===== src/rtl/ball_motion_integrator_if.sv =====
// ---------------------------------------------------------------------------
// ball_motion_integrator_if
//   Signal bundle between the frame/cue/collision logic and the ball motion
//   integrator. The driving side (frame timing, cue input, border_collision)
//   uses the master modport. The integrator uses the slave modport.
//
//   Signals (master -> slave):
//     startOfFrame        1-cycle pulse, once per video frame
//     shotValid           1-cycle pulse, cue strike request
//     shotVelX/Y    11s   strike velocity, sub-pixel units per frame
//     collisionOccurred   collision indication from border_collision
//     collVelX/Y    11s   corrected velocity from border_collision
//   Signals (slave -> master):
//     topLeftX/Y    11s   ball top-left position, integer pixels
//     ballVelX/Y    11s   current velocity, sub-pixel units per frame
//     moving              1 while the ball is in motion
// ---------------------------------------------------------------------------
interface ball_motion_integrator_if;
    logic                      startOfFrame;
    logic                      shotValid;
    logic signed [10:0]        shotVelX;
    logic signed [10:0]        shotVelY;
    logic                      collisionOccurred;
    logic signed [10:0]        collVelX;
    logic signed [10:0]        collVelY;
    logic signed [10:0]        topLeftX;
    logic signed [10:0]        topLeftY;
    logic signed [10:0]        ballVelX;
    logic signed [10:0]        ballVelY;
    logic                      moving;

    modport master (
        output startOfFrame, shotValid, shotVelX, shotVelY,
               collisionOccurred, collVelX, collVelY,
        input  topLeftX, topLeftY, ballVelX, ballVelY, moving
    );

    modport slave (
        input  startOfFrame, shotValid, shotVelX, shotVelY,
               collisionOccurred, collVelX, collVelY,
        output topLeftX, topLeftY, ballVelX, ballVelY, moving
    );
endinterface


===== src/rtl/ball_motion_integrator.sv =====
// ---------------------------------------------------------------------------
// ball_motion_integrator
//   Per-frame ball kinematics. Holds the ball velocity and a sub-pixel
//   position. A cue shot starts motion. Collision-corrected velocities from
//   border_collision replace the velocity, at most once per frame. On every
//   frame pulse the position advances by the velocity. The integer top-left
//   position and the velocity feed the drawing and collision logic.
//
//   Ports:
//     clk      in   system clock
//     resetN   in   asynchronous, active-low reset
//     bus      ball_motion_integrator_if.slave
//              inputs:  startOfFrame, shotValid, shotVelX/Y,
//                       collisionOccurred, collVelX/Y
//              outputs: topLeftX/Y, ballVelX/Y, moving
//
//   Build option:
//     BALL_FRICTION_EN  when defined, every FRICTION_PERIOD frames each
//                       nonzero velocity component moves one unit toward
//                       zero, so the ball eventually comes to rest. When not
//                       defined there is no decay. The ball then stops only
//                       if a collision loads a zero velocity.
// ---------------------------------------------------------------------------
module ball_motion_integrator #(
    parameter int INIT_X          = 280,
    parameter int INIT_Y          = 185,
    parameter int FRAC_BITS       = 6,
    parameter int MAX_VEL         = 255,
    parameter int FRICTION_PERIOD = 4
) (
    input  logic                     clk,
    input  logic                     resetN,
    ball_motion_integrator_if.slave  bus
);

    localparam int DATA_W = 11;
    localparam int POS_W  = DATA_W + FRAC_BITS;

    localparam logic signed [POS_W-1:0]  POS_INIT_X = POS_W'(INIT_X * (2 ** FRAC_BITS));
    localparam logic signed [POS_W-1:0]  POS_INIT_Y = POS_W'(INIT_Y * (2 ** FRAC_BITS));
    localparam logic signed [DATA_W-1:0] TL_INIT_X  = DATA_W'(INIT_X);
    localparam logic signed [DATA_W-1:0] TL_INIT_Y  = DATA_W'(INIT_Y);
    localparam logic signed [DATA_W-1:0] VEL_MAX    = DATA_W'(MAX_VEL);
    localparam logic signed [DATA_W-1:0] VEL_MIN    = -VEL_MAX;
    localparam logic signed [DATA_W-1:0] VEL_ZERO   = '0;

`ifdef BALL_FRICTION_EN
    localparam int CNT_W = (FRICTION_PERIOD > 1) ? $clog2(FRICTION_PERIOD) : 1;
    localparam logic [CNT_W-1:0] CNT_LAST = CNT_W'(FRICTION_PERIOD - 1);
    localparam logic signed [DATA_W-1:0] VEL_ONE = DATA_W'(1);
`endif

    typedef enum logic [0:0] {
        IDLE   = 1'b0,
        MOVING = 1'b1
    } state_t;

    // Saturate a velocity to +/-MAX_VEL.
    function automatic logic signed [DATA_W-1:0] clamp_vel(
        input logic signed [DATA_W-1:0] v
    );
        if (v > VEL_MAX)
            return VEL_MAX;
        else if (v < VEL_MIN)
            return VEL_MIN;
        else
            return v;
    endfunction

    // Sign-extend a velocity to position width so it adds in sub-pixel units.
    function automatic logic signed [POS_W-1:0] sext_vel(
        input logic signed [DATA_W-1:0] v
    );
        return {{FRAC_BITS{v[DATA_W-1]}}, v};
    endfunction

`ifdef BALL_FRICTION_EN
    // Move a velocity component one unit toward zero. Zero stays zero.
    function automatic logic signed [DATA_W-1:0] decay_vel(
        input logic signed [DATA_W-1:0] v
    );
        if (v > VEL_ZERO)
            return v - VEL_ONE;
        else if (v < VEL_ZERO)
            return v + VEL_ONE;
        else
            return v;
    endfunction
`endif

    state_t                     state;
    logic                       moving_r;
    logic                       coll_gate;
    logic signed [DATA_W-1:0]   vel_x_p0;
    logic signed [DATA_W-1:0]   vel_y_p0;
    logic signed [POS_W-1:0]    pos_x_p0;
    logic signed [POS_W-1:0]    pos_y_p0;
    logic signed [DATA_W-1:0]   top_left_x_p1;
    logic signed [DATA_W-1:0]   top_left_y_p1;
`ifdef BALL_FRICTION_EN
    logic [CNT_W-1:0]           friction_cnt;
    logic                       friction_due;
`endif

    logic                       in_motion;
    logic                       frame_step;
    logic                       coll_accept;
    logic                       stop;
    logic signed [DATA_W-1:0]   step_vel_x;
    logic signed [DATA_W-1:0]   step_vel_y;
    logic signed [DATA_W-1:0]   next_vel_x;
    logic signed [DATA_W-1:0]   next_vel_y;

    // Next-velocity selection. An accepted collision overrides any friction
    // decay in the same cycle, because the corrected velocity comes from a
    // bounce that belongs to the new frame.
    always_comb begin
        in_motion   = (state == MOVING);
        frame_step  = in_motion && bus.startOfFrame;
        coll_accept = in_motion && bus.collisionOccurred && !coll_gate;
        step_vel_x  = vel_x_p0;
        step_vel_y  = vel_y_p0;
`ifdef BALL_FRICTION_EN
        friction_due = frame_step && (friction_cnt == CNT_LAST);
        if (friction_due) begin
            step_vel_x = decay_vel(vel_x_p0);
            step_vel_y = decay_vel(vel_y_p0);
        end
`endif
        next_vel_x = coll_accept ? clamp_vel(bus.collVelX) : step_vel_x;
        next_vel_y = coll_accept ? clamp_vel(bus.collVelY) : step_vel_y;
        stop       = frame_step && (next_vel_x == VEL_ZERO) && (next_vel_y == VEL_ZERO);
    end

    // Stage p0: motion state, velocity and sub-pixel position.
    // Stage p1: integer top-left, one cycle behind the position.
    always_ff @(posedge clk or negedge resetN) begin
        if (!resetN) begin
            state         <= IDLE;
            moving_r      <= 1'b0;
            coll_gate     <= 1'b0;
            vel_x_p0      <= VEL_ZERO;
            vel_y_p0      <= VEL_ZERO;
            pos_x_p0      <= POS_INIT_X;
            pos_y_p0      <= POS_INIT_Y;
            top_left_x_p1 <= TL_INIT_X;
            top_left_y_p1 <= TL_INIT_Y;
`ifdef BALL_FRICTION_EN
            friction_cnt  <= '0;
`endif
        end else begin
            // The slice is the arithmetic right shift by FRAC_BITS, truncated to
            // output width.
            top_left_x_p1 <= pos_x_p0[FRAC_BITS +: DATA_W];
            top_left_y_p1 <= pos_y_p0[FRAC_BITS +: DATA_W];

            unique case (state)
                IDLE: begin
                    // A frame pulse in the same cycle does not move the ball.
                    // Motion starts with the next frame.
                    if (bus.shotValid) begin
                        vel_x_p0  <= clamp_vel(bus.shotVelX);
                        vel_y_p0  <= clamp_vel(bus.shotVelY);
                        coll_gate <= 1'b0;
                        state     <= MOVING;
                        moving_r  <= 1'b1;
                    end
                end

                MOVING: begin
                    vel_x_p0 <= next_vel_x;
                    vel_y_p0 <= next_vel_y;

                    if (frame_step) begin
                        // Position always advances with the velocity that was in
                        // force during the frame just ended.
                        pos_x_p0 <= pos_x_p0 + sext_vel(vel_x_p0);
                        pos_y_p0 <= pos_y_p0 + sext_vel(vel_y_p0);
`ifdef BALL_FRICTION_EN
                        friction_cnt <= friction_due ? '0 : friction_cnt + 1'b1;
`endif
                    end

                    // One bounce per frame. If a bounce coincides with the frame
                    // pulse, it is charged to the new frame.
                    if (coll_accept)
                        coll_gate <= 1'b1;
                    else if (frame_step)
                        coll_gate <= 1'b0;

                    if (stop) begin
                        state    <= IDLE;
                        moving_r <= 1'b0;
                    end
                end

                default: begin
                    state    <= IDLE;
                    moving_r <= 1'b0;
                end
            endcase
        end
    end

    assign bus.topLeftX = top_left_x_p1;
    assign bus.topLeftY = top_left_y_p1;
    assign bus.ballVelX = vel_x_p0;
    assign bus.ballVelY = vel_y_p0;
    assign bus.moving   = moving_r;

endmodule

===== src/flat_wrapper.sv =====
// flat-port wrapper written by rule: the top's interface ports become plain ports
module ball_motion_integrator_flat 
#(
    parameter int INIT_X          = 280,
    parameter int INIT_Y          = 185,
    parameter int FRAC_BITS       = 6,
    parameter int MAX_VEL         = 255,
    parameter int FRICTION_PERIOD = 4
)
  (clk, resetN, bus_startOfFrame, bus_shotValid, bus_shotVelX, bus_shotVelY, bus_collisionOccurred, bus_collVelX, bus_collVelY, bus_topLeftX, bus_topLeftY, bus_ballVelX, bus_ballVelY, bus_moving);
  ball_motion_integrator_if bus_i ();
  input  logic clk;
  input  logic resetN;
  input wire logic [$bits(bus_i.startOfFrame)-1:0] bus_startOfFrame;
  input wire logic [$bits(bus_i.shotValid)-1:0] bus_shotValid;
  input wire logic [$bits(bus_i.shotVelX)-1:0] bus_shotVelX;
  input wire logic [$bits(bus_i.shotVelY)-1:0] bus_shotVelY;
  input wire logic [$bits(bus_i.collisionOccurred)-1:0] bus_collisionOccurred;
  input wire logic [$bits(bus_i.collVelX)-1:0] bus_collVelX;
  input wire logic [$bits(bus_i.collVelY)-1:0] bus_collVelY;
  output wire logic [$bits(bus_i.topLeftX)-1:0] bus_topLeftX;
  output wire logic [$bits(bus_i.topLeftY)-1:0] bus_topLeftY;
  output wire logic [$bits(bus_i.ballVelX)-1:0] bus_ballVelX;
  output wire logic [$bits(bus_i.ballVelY)-1:0] bus_ballVelY;
  output wire logic [$bits(bus_i.moving)-1:0] bus_moving;
  assign bus_i.startOfFrame = bus_startOfFrame;
  assign bus_i.shotValid = bus_shotValid;
  assign bus_i.shotVelX = bus_shotVelX;
  assign bus_i.shotVelY = bus_shotVelY;
  assign bus_i.collisionOccurred = bus_collisionOccurred;
  assign bus_i.collVelX = bus_collVelX;
  assign bus_i.collVelY = bus_collVelY;
  assign bus_topLeftX = bus_i.topLeftX;
  assign bus_topLeftY = bus_i.topLeftY;
  assign bus_ballVelX = bus_i.ballVelX;
  assign bus_ballVelY = bus_i.ballVelY;
  assign bus_moving = bus_i.moving;
  ball_motion_integrator #(.INIT_X(INIT_X), .INIT_Y(INIT_Y), .FRAC_BITS(FRAC_BITS), .MAX_VEL(MAX_VEL), .FRICTION_PERIOD(FRICTION_PERIOD)) u_core (.clk(clk), .resetN(resetN), .bus(bus_i));
endmodule

===== config.mk =====
export PLATFORM = asap7
export DESIGN_NAME = ball_motion_integrator_flat
export DESIGN_NICKNAME = d
export VERILOG_FILES = /design/src/rtl/ball_motion_integrator_if.sv /design/src/rtl/ball_motion_integrator.sv /design/src/flat_wrapper.sv
export SDC_FILE = /design/constraint.sdc
export NUM_CORES = 1
export LEC_CHECK = 0
export ABC_AREA = 1
export BUFFER_PORTS_ARGS = -buffer_cell BUFx3_ASAP7_75t_R
export CORE_UTILIZATION = 50
export CORNER = TC
export DETAILED_ROUTE_END_ITERATION = 8
export PLACE_DENSITY = 0.82
export SLEW_MARGIN = 20
export SYNTH_ARGS = -nofsm -noshare
export SYNTH_HDL_FRONTEND = slang
export SYNTH_SLANG_ARGS = --single-unit

===== constraint.sdc =====
# times in ps, capacitances in fF
create_clock -name clk -period 820 [get_ports clk]
set_input_delay 82 -clock clk [delete_from_list [all_inputs] [get_ports clk]]
set_output_delay 82 -clock clk [all_outputs]
set_load 5 [all_outputs]

; Word-level counts from Yosys, hierarchy flattened
; Cells that the tools add are included.
[totals]
word_cells = 58
regBits = 81
in_bits = 49
[classes]
n_bitwise = 1
addsub = 2
n_reduce_logical = 11
n_eq_ne = 3
order_cmp = 8
n_mux = 24
[op_table]
columns = operator, count
row1 = $mux 11, 12
row2 = $gt 11x9->1 const B, 4
row3 = $lt 11x9->1 const B, 4
row4 = $pmux 11 s2, 2
row5 = $add 17x11->17, 2
row6 = $logic_not 11->1, 2
row7 = $mux 1, 7
row8 = $pmux 1 s2, 3
row9 = $reduce_and 2->1, 3
row10 = $logic_and 1x1->1, 5
row11 = $ne 2x2->1 const B, 2
row12 = $ne 3x3->1 const B, 1
row13 = $logic_not 1->1, 1
row14 = $not 1->1, 1

; Depth between registers and ports, before layout
; Gate-level depths: netlist (run 1).
[depth]
word_depth = 9
depth_mapped = 12
mapped_depth_nobuf = 12

; Least setup slack after synthesis (run 1)
; Ideal clock, no wire load.
[synth_timing]
path_type = register to register
from = register u_core.vel_y_p0[1], in the netlist u_core.bus.ballVelY[1]
to = register u_core.pos_y_p0[14]
period_less_slack_ps = 332.5
setup_ps = 28.6
arrival_time_ps = 303.9
slack_ps = 487.5
path_stages_with_launch = 12
cell_sequence = DFFASRHQNx1 -> INVx1 -> FAx1 -> INVx1 -> NAND2x1 -> AOI21x1 -> INVx1 -> NOR2x1 -> OAI21x1 -> AND3x1 -> OAI21x1 -> OAI21x1
[synth_via]
elab_chain_cells = 1
[synth_rtl]
columns = item, line_no
row1 = "start, declared", ball_motion_integrator.sv:95  ; logic signed [DATA_W-1:0] vel_y_p0;
row2 = "start signal, assigned", ball_motion_integrator.sv:163  ; vel_y_p0 <= clamp_vel(bus.shotVelY);
row3 = "start signal, assigned", ball_motion_integrator.sv:172  ; vel_y_p0 <= next_vel_y;
row4 = $add 17x11->17, ball_motion_integrator.sv:178  ; pos_y_p0 <= pos_y_p0 + sext_vel(vel_y_p0);
row5 = "end signal, assigned", ball_motion_integrator.sv:178
row6 = "end, declared", ball_motion_integrator.sv:97  ; logic signed [POS_W-1:0] pos_y_p0;
; No other way between the ends.
; A chain may end at the register's enable or synchronous reset.

; Worst setup path after layout (run 1)
[layout_timing]
from = register u_core.state, in the netlist u_core.in_motion
to = register u_core.moving_r, in the netlist u_core.bus.moving
[layout_via]
elab_chain_cells = 8
[layout_rtl]
columns = item, line_no
row1 = "start, declared", ball_motion_integrator.sv:91  ; state_t state;
row2 = "start signal, assigned", ball_motion_integrator.sv:139  ; state <= IDLE;
row3 = "start signal, assigned", ball_motion_integrator.sv:165  ; state <= MOVING;
row4 = "start signal, assigned", ball_motion_integrator.sv:192  ; state <= IDLE;
row5 = $logic_and 1x1->1 (2 in a row), ball_motion_integrator.sv:120  ; coll_accept = in_motion && bus.collisionOccurred && !coll_gate;
row6 = $mux 11, ball_motion_integrator.sv:130  ; next_vel_x = coll_accept ? clamp_vel(bus.collVelX) : step_vel_x;
row7 = $logic_not 11->1, ball_motion_integrator.sv:132  ; stop = frame_step && (next_vel_x == VEL_ZERO) && (next_vel_y == VEL_ZERO);
row8 = $logic_and 1x1->1 (2 in a row), ball_motion_integrator.sv:132
row9 = $ne 2x2->1 (no line), --
row10 = $reduce_and 2->1 (no line), --
row11 = "end signal, assigned", ball_motion_integrator.sv:140  ; moving_r <= 1'b0;
row12 = "end signal, assigned", ball_motion_integrator.sv:166  ; moving_r <= 1'b1;
row13 = "end signal, assigned", ball_motion_integrator.sv:193  ; moving_r <= 1'b0;
row14 = "end, declared", ball_motion_integrator.sv:92  ; logic moving_r;
; Parallel ways exist; a longest one is shown, timed or not.

==> out/metrics.cfg, run 1 <==
[outcome]
status=completed

[logic_synthesis]
netlist_instances=715
ys_ff_latch=81
synth_area_leaders=DFFASRHQNx1 (33%), XOR2x2 (6.9%), NOR2x1 (6.5%), OAI21x1 (5.8%), INVx1 (5.6%)
ys_seq_area_share_pct=33.1
yosys_most_used_dff=DFFASRHQNx1
synth_most_common_cell=INVx1
syn_avg_cell_area_um2=0.130
synth-async-reset-ratio_pct=100
synth_common_cells=INVx1 (119), DFFASRHQNx1 (81), NOR2x1 (69)
netlist_area_um2=92.9
synth_top_area_share_pct=33.1
synth_cell_types=38
yosys_warnings=1
synth_top_cell_by_area=DFFASRHQNx1

[critical_path]
critPathLaunchType=register
rr_worst_depth=8
worstSetupPathType=register to register
arrival_ps=526
cp.required_ps=867
end_kind=register
crit_fanout=25

[global_routing]
grt_max_degree=55
grt_pass1_vias=5889
grt_pass1_wl_um=2830
grt_usage_pct=8.85
overflow=0

[sta]
hold_ws_ps=20.0
final-setup-viol-count=0
setup_ws_ps=342
tightestPinTransition_ps=202
rsz0062_at_grt=no
drv_slew=0
fin_crit_ps=478
hold_viol=0
fmax_ghz=2.09
fin_crit_sh_pct=58.3
clock_skew_ps=4.74
fin_tns_setup_ps=0
slew-limit-headroom_pct=36.8

[floorplanning]
fp-row-count=50
start_util_pct=50.8
die_area_um2=244
coreArea_um2=183
num_io_pins=94
die_w_um=15.6
die_y_um=15.6

[clock_network]
clock_latency_ps=66
clockBufferDepth=2
cts_tree=built
cts_max_level=3
cts.sinks=81
cts.clk_slew.worst_paths_ps=28
cts_hold_buf=0
cts-root-buf=BUFx4
cts_buffers=9
postCtsSetupBuffers=0
cts-resized-gates=0

[route]
wl_um=1710
drt_iter0_drc=169
post_drt_via_cell_ratio=6.44
dr.pass1.iters=4
ant_nets=0
drc=0
wire_per_inst_um=1.74
num_vias=6322

[placement]
place.gp.congestion=0.542
io_buffer_count=93
place_hpwl_um=1400
pre_cts_ws_ps=346

[layout]
drive_above_1_share_pct=31.9
final_nets=928
syn_to_final_growth_pct=14.9
insertedDiodeCount=0

[power_and_ir_drop]
power.density_nw_per_um2=8040
ir_drop_mv=2.13
power.leakage_nw=71.7
power_mw=0.858

[min_path]
hp-class=primary input to asynchronous set/reset pin

[job]
maxCapViolCount=0

[cell type report]
type	instances	area (µm²)
timing repair buffer	94	8.22
fill	1023	76.3
tap	100	2.92
inverter	131	5.95
sequential	81	30.7
tie	81	3.54
multi-input combinational	479	53.7
clock inverter	5	0.467
clock buffer	11	1.27
[per-stage QoR]
step / util, % / instances / area [µm²]
after floorplan: - / 795 / 96.4
after global placement: 57.4 / 966 / 105
after detailed placement: 57.4 / 966 / 105
after CTS: 58.3 / 982 / 107
after global routing: 58.3 / 982 / 107
final: 58.3 / 982 / 107
[sequential cells by signal (all words and copies together), names as in the netlist]
signal	cells
u_core.in_motion	1
u_core.bus.moving	1
u_core.bus.ballVelX	11
u_core.pos_y_p0	17
u_core.bus.topLeftX	11
u_core.bus.topLeftY	11
u_core.coll_gate	1
u_core.pos_x_p0	17
u_core.bus.ballVelY	11
[path summary, 6_finish.rpt]
path                       slack (ps)                 endpoint                 from
max in group asynchronous         632       u_core.pos_x_p0[9]               resetN
hold / removal                     20   u_core.bus.topLeftX[6]               resetN
setup / recovery                  342        u_core.bus.moving     u_core.in_motion
setup reg to reg                  342        u_core.bus.moving     u_core.in_motion
min in group clk                   46      u_core.pos_x_p0[15]     bus_startOfFrame
hold reg to reg                    60  u_core.bus.topLeftY[10]  u_core.pos_y_p0[16]
[cell families after synthesis]
family                   Yosys count  synth area share (%)
AO/OA/AOI/OAI                    216                  25.7
AND/OR/NAND/NOR                  200                  21.0
buffers and inverters            154                  9.14
flip-flops                        81                  33.1
XOR/XNOR                          61                  10.6
adder cells (fa/ha/maj)            2                 0.439
other                              1                0.0471
[layer usage]
layer	vias to the layer above	GRT usage, %	routed length, µm
M4	44	2.48	193
M6	0	0	0
M5	0	2.23	39
M2	3416	21.6	661
M3	356	17.0	816
M7	-	0	0
M1	2506	-	-
[where the power goes]
group | switching [mW] | total, mW | internal, mW
combinational | 0.294 | 0.545 | 0.251
clock | 0.0437 | 0.0749 | 0.0312
sequential | 0.0572 | 0.238 | 0.181
[worst max-delay path: stages, from the launching register on]
cell and delay, ps:
DFFASRHQNx1 145, INVx4 53, NAND2x2 81, AOI21x1 63, AOI22x1 39, NOR2x1 21
NAND2x1 17, NOR3x1 18, AOI21x1 15
[cell usage in the layout, fill, tap and decap left out, drive strengths merged, types with 6 or more instances in the layout]
cell       instances
OR2               12
NOR2              76
OA21              42
INV              136
TIEHI             81
AO21              56
NAND3              6
AND2              29
NAND2             60
XNOR2             18
OAI21             46
AOI22             11
BUF              105
AOI21             39
AND3               7
OAI22             12
XOR2              43
DFFASRHQN         81
Power figures use the tool's default switching activity.
==> run 2, diff against run 1 <==
--- a/config.mk
+++ b/config.mk
@@ -5,12 +5,12 @@
 export SDC_FILE = /design/constraint.sdc
 export NUM_CORES = 1
 export LEC_CHECK = 0
-export ABC_AREA = 1
+export ABC_AREA = 0
 export BUFFER_PORTS_ARGS = -buffer_cell BUFx3_ASAP7_75t_R
 export CORE_UTILIZATION = 50
 export CORNER = TC
 export DETAILED_ROUTE_END_ITERATION = 8
-export PLACE_DENSITY = 0.82
+export PLACE_DENSITY = 0.86
 export SLEW_MARGIN = 20
 export SYNTH_ARGS = -nofsm -noshare
 export SYNTH_HDL_FRONTEND = slang
==> constraint.sdc (replaced) <==
# times in ps, capacitances in fF
create_clock -name clk -period 425 [get_ports clk]
set_input_delay 42.5 -clock clk [delete_from_list [all_inputs] [get_ports clk]]
set_output_delay 42.5 -clock clk [all_outputs]
set_load 5 [all_outputs]
==> run 2 against run 1 <==
Compared with the run above:
- synthesized cell count decreased by 21%
- clock skew about the same
- die area decreased by 11%
- sequential share of layout area increased by 3.2 points
- register-to-register slack got worse by 330 ps
- utilization increased by 2.7 points
- design area decreased by 9.9%
- global-route usage increased by 0.063 points
- clock power increased by 99%
- cell count decreased by 16%
- sequential power increased by 100%
- critical path type unchanged
- highest routed layer unchanged
==> out/metrics.cfg, run 2 <==
[logic_synthesis]
synth_top_cell_by_area=DFFASRHQNx1  ; unchanged
synth_common_cells=DFFASRHQNx1 (81), INVx1 (76), XNOR2x2 (46)  ; was INVx1 (119), DFFASRHQNx1 (81), NOR2x1 (69)
netlist_area_um2=81.3  ; was 92.9 µm²
synth_cell_types=39  ; was 38
synth_area_leaders=DFFASRHQNx1 (38%), XNOR2x2 (9.1%), OA21x2 (4.4%), INVx1 (4.1%), AO221x1 (3.4%)  ; was DFFASRHQNx1 (33%), XOR2x2 (6.9%), NOR2x1 (6.5%), OAI21x1 (5.8%), INVx1 (5.6%)
syn_avg_cell_area_um2=0.144  ; was 0.130 µm²
ys_ff_latch=81  ; unchanged
yosys_most_used_dff=DFFASRHQNx1  ; unchanged
netlist_instances=563  ; was 715
synth_most_common_cell=DFFASRHQNx1  ; was INVx1
synth-async-reset-ratio_pct=100  ; unchanged
synth_top_area_share_pct=37.8  ; was 33.1%
ys_seq_area_share_pct=37.8  ; was 33.1%
yosys_warnings=1  ; unchanged

[clock_network]
cts.sinks=81  ; unchanged
cts_max_level=3  ; unchanged
cts-root-buf=BUFx4  ; unchanged
cts-resized-gates=0  ; unchanged
cts.clk_slew.worst_paths_ps=24  ; was 28 ps
clockBufferDepth=2  ; unchanged
clock_latency_ps=64  ; was 66 ps
cts_buffers=9  ; unchanged
cts_tree=built  ; unchanged

[critical_path]
worstReg2RegStart=u_core.bus.ballVelY[1]  ; was u_core.in_motion
crit_end=u_core.pos_y_p0[14]  ; was u_core.bus.moving
cp-startpoint=u_core.bus.ballVelY[1]  ; was u_core.in_motion
crit_fanout=7  ; was 25
rrSetupSlack_ps=13  ; was 342 ps
cp_top_family=simple AND/OR/NAND/NOR gates  ; was flip-flops
r2r-end=u_core.pos_y_p0[14]  ; was u_core.bus.moving
slowest_stage=DFFASRHQNx1  ; unchanged
worstSetupPathType=register to register  ; unchanged
cp.required_ps=471  ; was 867 ps
cp_cell_sequence=INVx1, FAx1, MAJx2, OR5x1, AO32x1, AND3x1, OR5x1, AO21x1, XNOR2x1  ; was INVx4, NAND2x2, AOI21x1, AOI22x1, NOR2x1, NAND2x1, NOR3x1, AOI21x1
arrival_ps=458  ; was 526 ps
critPathLaunchType=register  ; unchanged
cp_num_buf_inv=1  ; unchanged
slowest_delay_ps=69  ; was 145 ps
crit_top_cell=OR5x1  ; was AOI21x1
crit_cells=9  ; was 8
rr_worst_depth=9  ; was 8
end_kind=register  ; unchanged

[sta]
setup_ws_ps=13.2  ; was 342 ps
clock_skew_ps=4.78  ; was 4.74 ps
final-setup-viol-count=0  ; unchanged
hold_viol=0  ; unchanged
hold_ws_ps=5.86  ; was 20.0 ps
rsz0062_at_grt=no  ; unchanged
fin_crit_ps=412  ; was 478 ps
fin_tns_setup_ps=0  ; unchanged
slew-limit-headroom_pct=40.7  ; was 36.8%
fin_crit_sh_pct=96.9  ; was 58.3%
tightestPinTransition_ps=190  ; was 202 ps
fmax_ghz=2.43  ; was 2.09 GHz
drv_slew=0  ; unchanged

[global_routing]
grt_max_degree=58  ; was 55
grt_pass1_wl_um=2520  ; was 2830 µm
grt_pass1_vias=5497  ; was 5889
grt_usage_pct=8.91  ; was 8.85%
overflow=0  ; unchanged

[layout]
final_nets=782  ; was 928
layout.area.seq_um2=30.7  ; unchanged
drive_above_1_share_pct=40.7  ; was 31.9%
biggestRegsByFlops=u_core.pos_x_p0 x17, u_core.pos_y_p0 x17  ; unchanged
nFillCells=747  ; was 1023
syn_to_final_growth_pct=18.2  ; was 14.9%
multi_input_area_um2=44.5  ; was 53.7 µm²
layout_commonest_cell=BUFx3  ; was INVx1
final_cell_mix=BUFx3 (108), DFFASRHQNx1 (81), TIEHIx1 (81)  ; was INVx1 (119), BUFx3 (94), DFFASRHQNx1 (81), TIEHIx1 (81), NOR2x1 (69)
insertedDiodeCount=0  ; unchanged

[outcome]
status=completed  ; unchanged

[placement]
io_buffer_count=93  ; unchanged
place_hpwl_um=1250  ; was 1400 µm
place.gp.congestion=0.536  ; was 0.542
pre_cts_ws_ps=13.4  ; was 346 ps

[route]
dr.pass1.iters=4  ; unchanged
drc=0  ; unchanged
wire_per_inst_um=1.83  ; was 1.74 µm
num_vias=5643  ; was 6322
ant_nets=0  ; unchanged
post_drt_via_cell_ratio=6.82  ; was 6.44
wl_um=1520  ; was 1710 µm
drt_iter0_drc=113  ; was 169

[min_path]
hp-class=primary input to asynchronous set/reset pin  ; unchanged

[floorplanning]
fp-row-count=46  ; was 50
die_w_um=14.8  ; was 15.6 µm
die_y_um=14.8  ; was 15.6 µm
start_util_pct=51.6  ; was 50.8%
die_area_um2=218  ; was 244 µm²
num_io_pins=94  ; unchanged
coreArea_um2=158  ; was 183 µm²

[power_and_ir_drop]
ir_drop_mv=3.59  ; was 2.13 mV
power.leakage_nw=66.1  ; was 71.7 nW
power.density_nw_per_um2=15300  ; was 8040 nW/µm²

[job]
maxCapViolCount=0  ; unchanged

## run 2: final cells by class
cell class | count | area share [%]
multi-input cells | 373 | 46.3
flip-flops and latches | 81 | 31.9
tie cells | 81 | 3.69
repair buffers | 109 | 9.90
clock inverters | 1 | 0.0758
well taps | 92 | 2.79
inverters | 76 | 3.46
clock buffers | 14 | 1.82
## run 2: how the worst min path moves through the flow
stage	from	to	slack, ps	cells after the start
2_1_floorplan	resetN	u_core.bus.topLeftX[3]	16	0
3_3_place_gp	u_core.pos_y_p0[16]	u_core.bus.topLeftY[10]	53	1
3_5_place_dp	u_core.pos_y_p0[16]	u_core.bus.topLeftY[10]	56	1
4_1_cts	resetN	u_core.bus.topLeftX[6]	8	1
5_1_grt	resetN	u_core.pos_x_p0[12]	9	1
6_report	resetN	u_core.pos_x_p0[12]	6	1
## run 2: worst reg2reg max path, delay by kind of cell (launching register included)
| kind | cells | stage delay, ps |
|---|---|---|
| simple gates | 3 | 150 |
| fa+ha+maj | 2 | 71 |
| flops | 1 | 69 |
| compound gates | 2 | 61 |
| buf+inv | 1 | 29 |
| xor+xnor | 1 | 13 |
## run 2: kinds of logic (layout without fill, tap and decap cells)
| family | count (synthesis) | after routing | synth area share, % |
|---|---|---|---|
| and+or+nand+nor | 165 | 165 | 19.1 |
| AOI/OAI and AO/OA | 134 | 134 | 21.4 |
| buffers and inverters | 108 | 200 | 7.42 |
| DFF | 81 | 81 | 37.8 |
| xor gates and xnor gates | 58 | 58 | 11.5 |
| adders and majority gates | 16 | 16 | 2.76 |
| other | 1 | 81 | 0.0538 |
## run 2: through the flow
stage	cells	utilization, %	cell area [µm²]	total power, mW
finish	827	61.0	96.1	1.47
global route	827	61.0	96.1	1.52
CTS	827	61.0	96.1	1.47
detailed placement	811	59.8	94.2	1.33
global placement	811	59.8	94.2	1.31
floorplan	643	-	84.8	1.20
## run 2: timing repair
item / 4_1_cts / 5_1_grt
setup buffers: 0 / 0
hold buffers: 1 / 0
endpoints found under the hold margin: 1 / 0
## run 2: layer usage
metal	share of wire, %	vias to the layer above	wire length, µm	GRT usage [%]
M1	-	2203	-	-
M2	34	3051	521	18.8
M3	51	358	776	18.6
M4	13	31	191	3.95
M5	1.7	0	26	2.07
M6	0	0	0	0
M7	0	-	0	0
## run 2: power breakdown
part | switching, mW | internal, mW | leakage, nW
combinational | 0.393 | 0.448 | 49.3
sequential | 0.119 | 0.360 | 14.5
clock | 0.0720 | 0.0765 | 2.31
total | 0.584 | 0.884 | 66.1
==> run 3, diff against run 2 <==
--- a/config.mk
+++ b/config.mk
@@ -10,7 +10,8 @@
 export CORE_UTILIZATION = 50
 export CORNER = TC
 export DETAILED_ROUTE_END_ITERATION = 8
-export PLACE_DENSITY = 0.86
+export PLACE_DENSITY = 0.73
+export REMOVE_ABC_BUFFERS = 1
 export SLEW_MARGIN = 20
 export SYNTH_ARGS = -nofsm -noshare
 export SYNTH_HDL_FRONTEND = slang
==> constraint.sdc (replaced) <==
# times in ps, capacitances in fF
create_clock -name clk -period 440 [get_ports clk]
set_input_delay 44 -clock clk [delete_from_list [all_inputs] [get_ports clk]]
set_output_delay 44 -clock clk [all_outputs]
set_load 5 [all_outputs]
==> run 3 against run 2 <==
Compared with the run above:
- register-to-register slack gained 16 ps
- fmax increased by 0.26%
- via count up 1.7%
- sequential power is 1% lower
- largest cell class unchanged
==> out/metrics.cfg, run 3 (synthesis results as in run 2) <==
[placement]
io_buffer_count=93  ; unchanged
place_hpwl_um=1290  ; was 1250 µm
place.gp.congestion=0.554  ; was 0.536
pre_cts_ws_ps=29.2  ; was 13.4 ps

[critical_path]
crit_fanout=7  ; unchanged
worstSetupPathType=register to register  ; unchanged
cp.required_ps=486  ; was 471 ps
critPathLaunchType=register  ; unchanged
end_kind=register  ; unchanged
rrSetupSlack_ps=29  ; was 13 ps
arrival_ps=457  ; was 458 ps

[power_and_ir_drop]
power.leakage_nw=65.2  ; was 66.1 nW
ir_drop_mv=3.53  ; was 3.59 mV
power_mw=1.41  ; was 1.47 mW
p_seq_share_pct=33.7  ; was 32.6%
p_sw_mw=0.569  ; was 0.584 mW
clkPwrFrac_pct=10.2  ; was 10.1%
power.density_nw_per_um2=14700  ; was 15300 nW/µm²
p_int_mw=0.839  ; was 0.884 mW
swShare_pct=40.4  ; was 39.8%
power_frac_comb_pct=56.1  ; was 57.3%

[layout]
layout_commonest_cell=BUFx3  ; unchanged
insertedDiodeCount=0  ; unchanged
final_nets=775  ; was 782
drive_above_1_share_pct=40.2  ; was 40.7%
fin_util_pct=60.6  ; was 61.0%
syn_to_final_growth_pct=17.5  ; was 18.2%
biggestRegsByFlops=u_core.pos_x_p0 x17, u_core.pos_y_p0 x17  ; unchanged
final_cell_mix=BUFx3 (101), DFFASRHQNx1 (81), TIEHIx1 (81)  ; was BUFx3 (108), DFFASRHQNx1 (81), TIEHIx1 (81)
nFillCells=828  ; was 747

[sta]
setup_ws_ps=29.3  ; was 13.2 ps
fin_crit_sh_pct=93.3  ; was 96.9%
fmax_ghz=2.43  ; about the same
tightestPinTransition_ps=214  ; was 190 ps
slew-limit-headroom_pct=33.0  ; was 40.7%
fin_crit_ps=411  ; was 412 ps
fin_tns_setup_ps=0  ; unchanged
hold_ws_ps=6.62  ; was 5.86 ps
hold_viol=0  ; unchanged
final-setup-viol-count=0  ; unchanged
clock_skew_ps=5.37  ; was 4.78 ps
drv_slew=0  ; unchanged
rsz0062_at_grt=no  ; unchanged

[global_routing]
grt_max_degree=59  ; was 58
grt_use_m2_pct=20.5  ; was 18.8%
top_usage_layer=M2  ; unchanged
grt_usage_pct=9.36  ; was 8.91%
grt_pass1_wl_um=2620  ; was 2520 µm
overflow=0  ; unchanged
grt_use_m3_pct=19.2  ; was 18.6%
grt_pass1_vias=5360  ; was 5497
grtUsagem4_pct=4.41  ; was 3.95%

[clock_network]
postCtsSetupBuffers=0  ; unchanged
cts_hold_buf=0  ; was 1
clock_latency_ps=65  ; was 64 ps
cts_buffers=9  ; unchanged
cts-resized-gates=0  ; unchanged
cts.clk_slew.worst_paths_ps=27  ; was 24 ps
cts.sinks=81  ; unchanged
clockBufferDepth=2  ; unchanged
cts-root-buf=BUFx4  ; unchanged
cts_tree=built  ; unchanged
cts_max_level=3  ; unchanged

[floorplanning]
die_y_um=14.8  ; unchanged
coreArea_um2=158  ; unchanged
num_io_pins=94  ; unchanged
die_area_um2=218  ; unchanged
start_util_pct=51.6  ; unchanged
die_w_um=14.8  ; unchanged
fp-row-count=46  ; unchanged

[route]
post_drt_via_cell_ratio=6.99  ; was 6.82
wl_m2_um=573  ; was 521 µm
drc=0  ; unchanged
ant_nets=0  ; unchanged
drt_iter0_drc=134  ; was 113
dr.pass1.iters=4  ; unchanged
wl_um=1600  ; was 1520 µm
wire_per_inst_um=1.95  ; was 1.83 µm
num_vias=5738  ; was 5643
wl_m4_um=197  ; was 191 µm
m3_length_um=811  ; was 776 µm

[outcome]
status=completed  ; unchanged

[job]
maxCapViolCount=0  ; unchanged

[min_path]
hp-class=primary input to asynchronous set/reset pin  ; unchanged

[run 3: changes by cell type in the layout (fill, tap and decap cells not counted)]
cell / change
BUFx3: -7
BUFx8: -1
INVx4: +2
[run 3: per-layer routing]
layer	share of wire, %	vias to the layer above
M3	51	339
M5	1.3	0
M6	0	0
M4	12	30
M1	-	2189
M7	0	-
M2	36	3180
[run 3: power by group through the flow]
stage / combinational, mW / sequential, mW / clock, mW
global route: 0.823 / 0.483 / 0.153
detailed placement: 0.790 / 0.481 / 0
finish: 0.790 / 0.474 / 0.144
CTS: 0.793 / 0.474 / 0.145
global placement: 0.782 / 0.478 / 0
floorplan: 0.652 / 0.465 / 0
[run 3: cell type report]
class / count / area, µm² / area share [%]
multi-input cells: 373 / 44.5 / 46.6
flip-flops and latches: 81 / 30.7 / 32.1
repair buffers: 102 / 8.91 / 9.33
tie cells: 81 / 3.54 / 3.71
inverters: 76 / 3.32 / 3.48
well taps: 92 / 2.68 / 2.81
clock buffers: 13 / 1.57 / 1.65
clock inverters: 3 / 0.248 / 0.260
[run 3: metrics by stage]
stage | instance area (µm²) | instances
finish | 95.5 | 821
global placement | 93.6 | 804
floorplan | 82.1 | 611
global route | 95.5 | 821
detailed placement | 93.6 | 804
CTS | 95.4 | 820
[run 3: final timing paths]
check / cells after the start / endpoint / from
setup / recovery: 9 / u_core.pos_y_p0[14] / u_core.pos_y_p0[0]
hold reg to reg: 1 / u_core.bus.topLeftY[10] / u_core.pos_y_p0[16]
max in group asynchronous: 2 / u_core.bus.ballVelY[1] / resetN
hold / removal: 1 / u_core.pos_x_p0[4] / resetN
setup reg to reg: 9 / u_core.pos_y_p0[14] / u_core.pos_y_p0[0]
min in group clk: 3 / u_core.bus.ballVelX[4] / bus_shotVelX[4]
[run 3: critical path, cell delays in order (launching register included)]
cell         delay (ps)
DFFASRHQNx1          79
NOR2x1               22
FAx1                 29
MAJx2                38
OR5x1                60
AO32x1               35
AND3x1               36
OR5x1                52
AO21x1               27
XNOR2x1              13
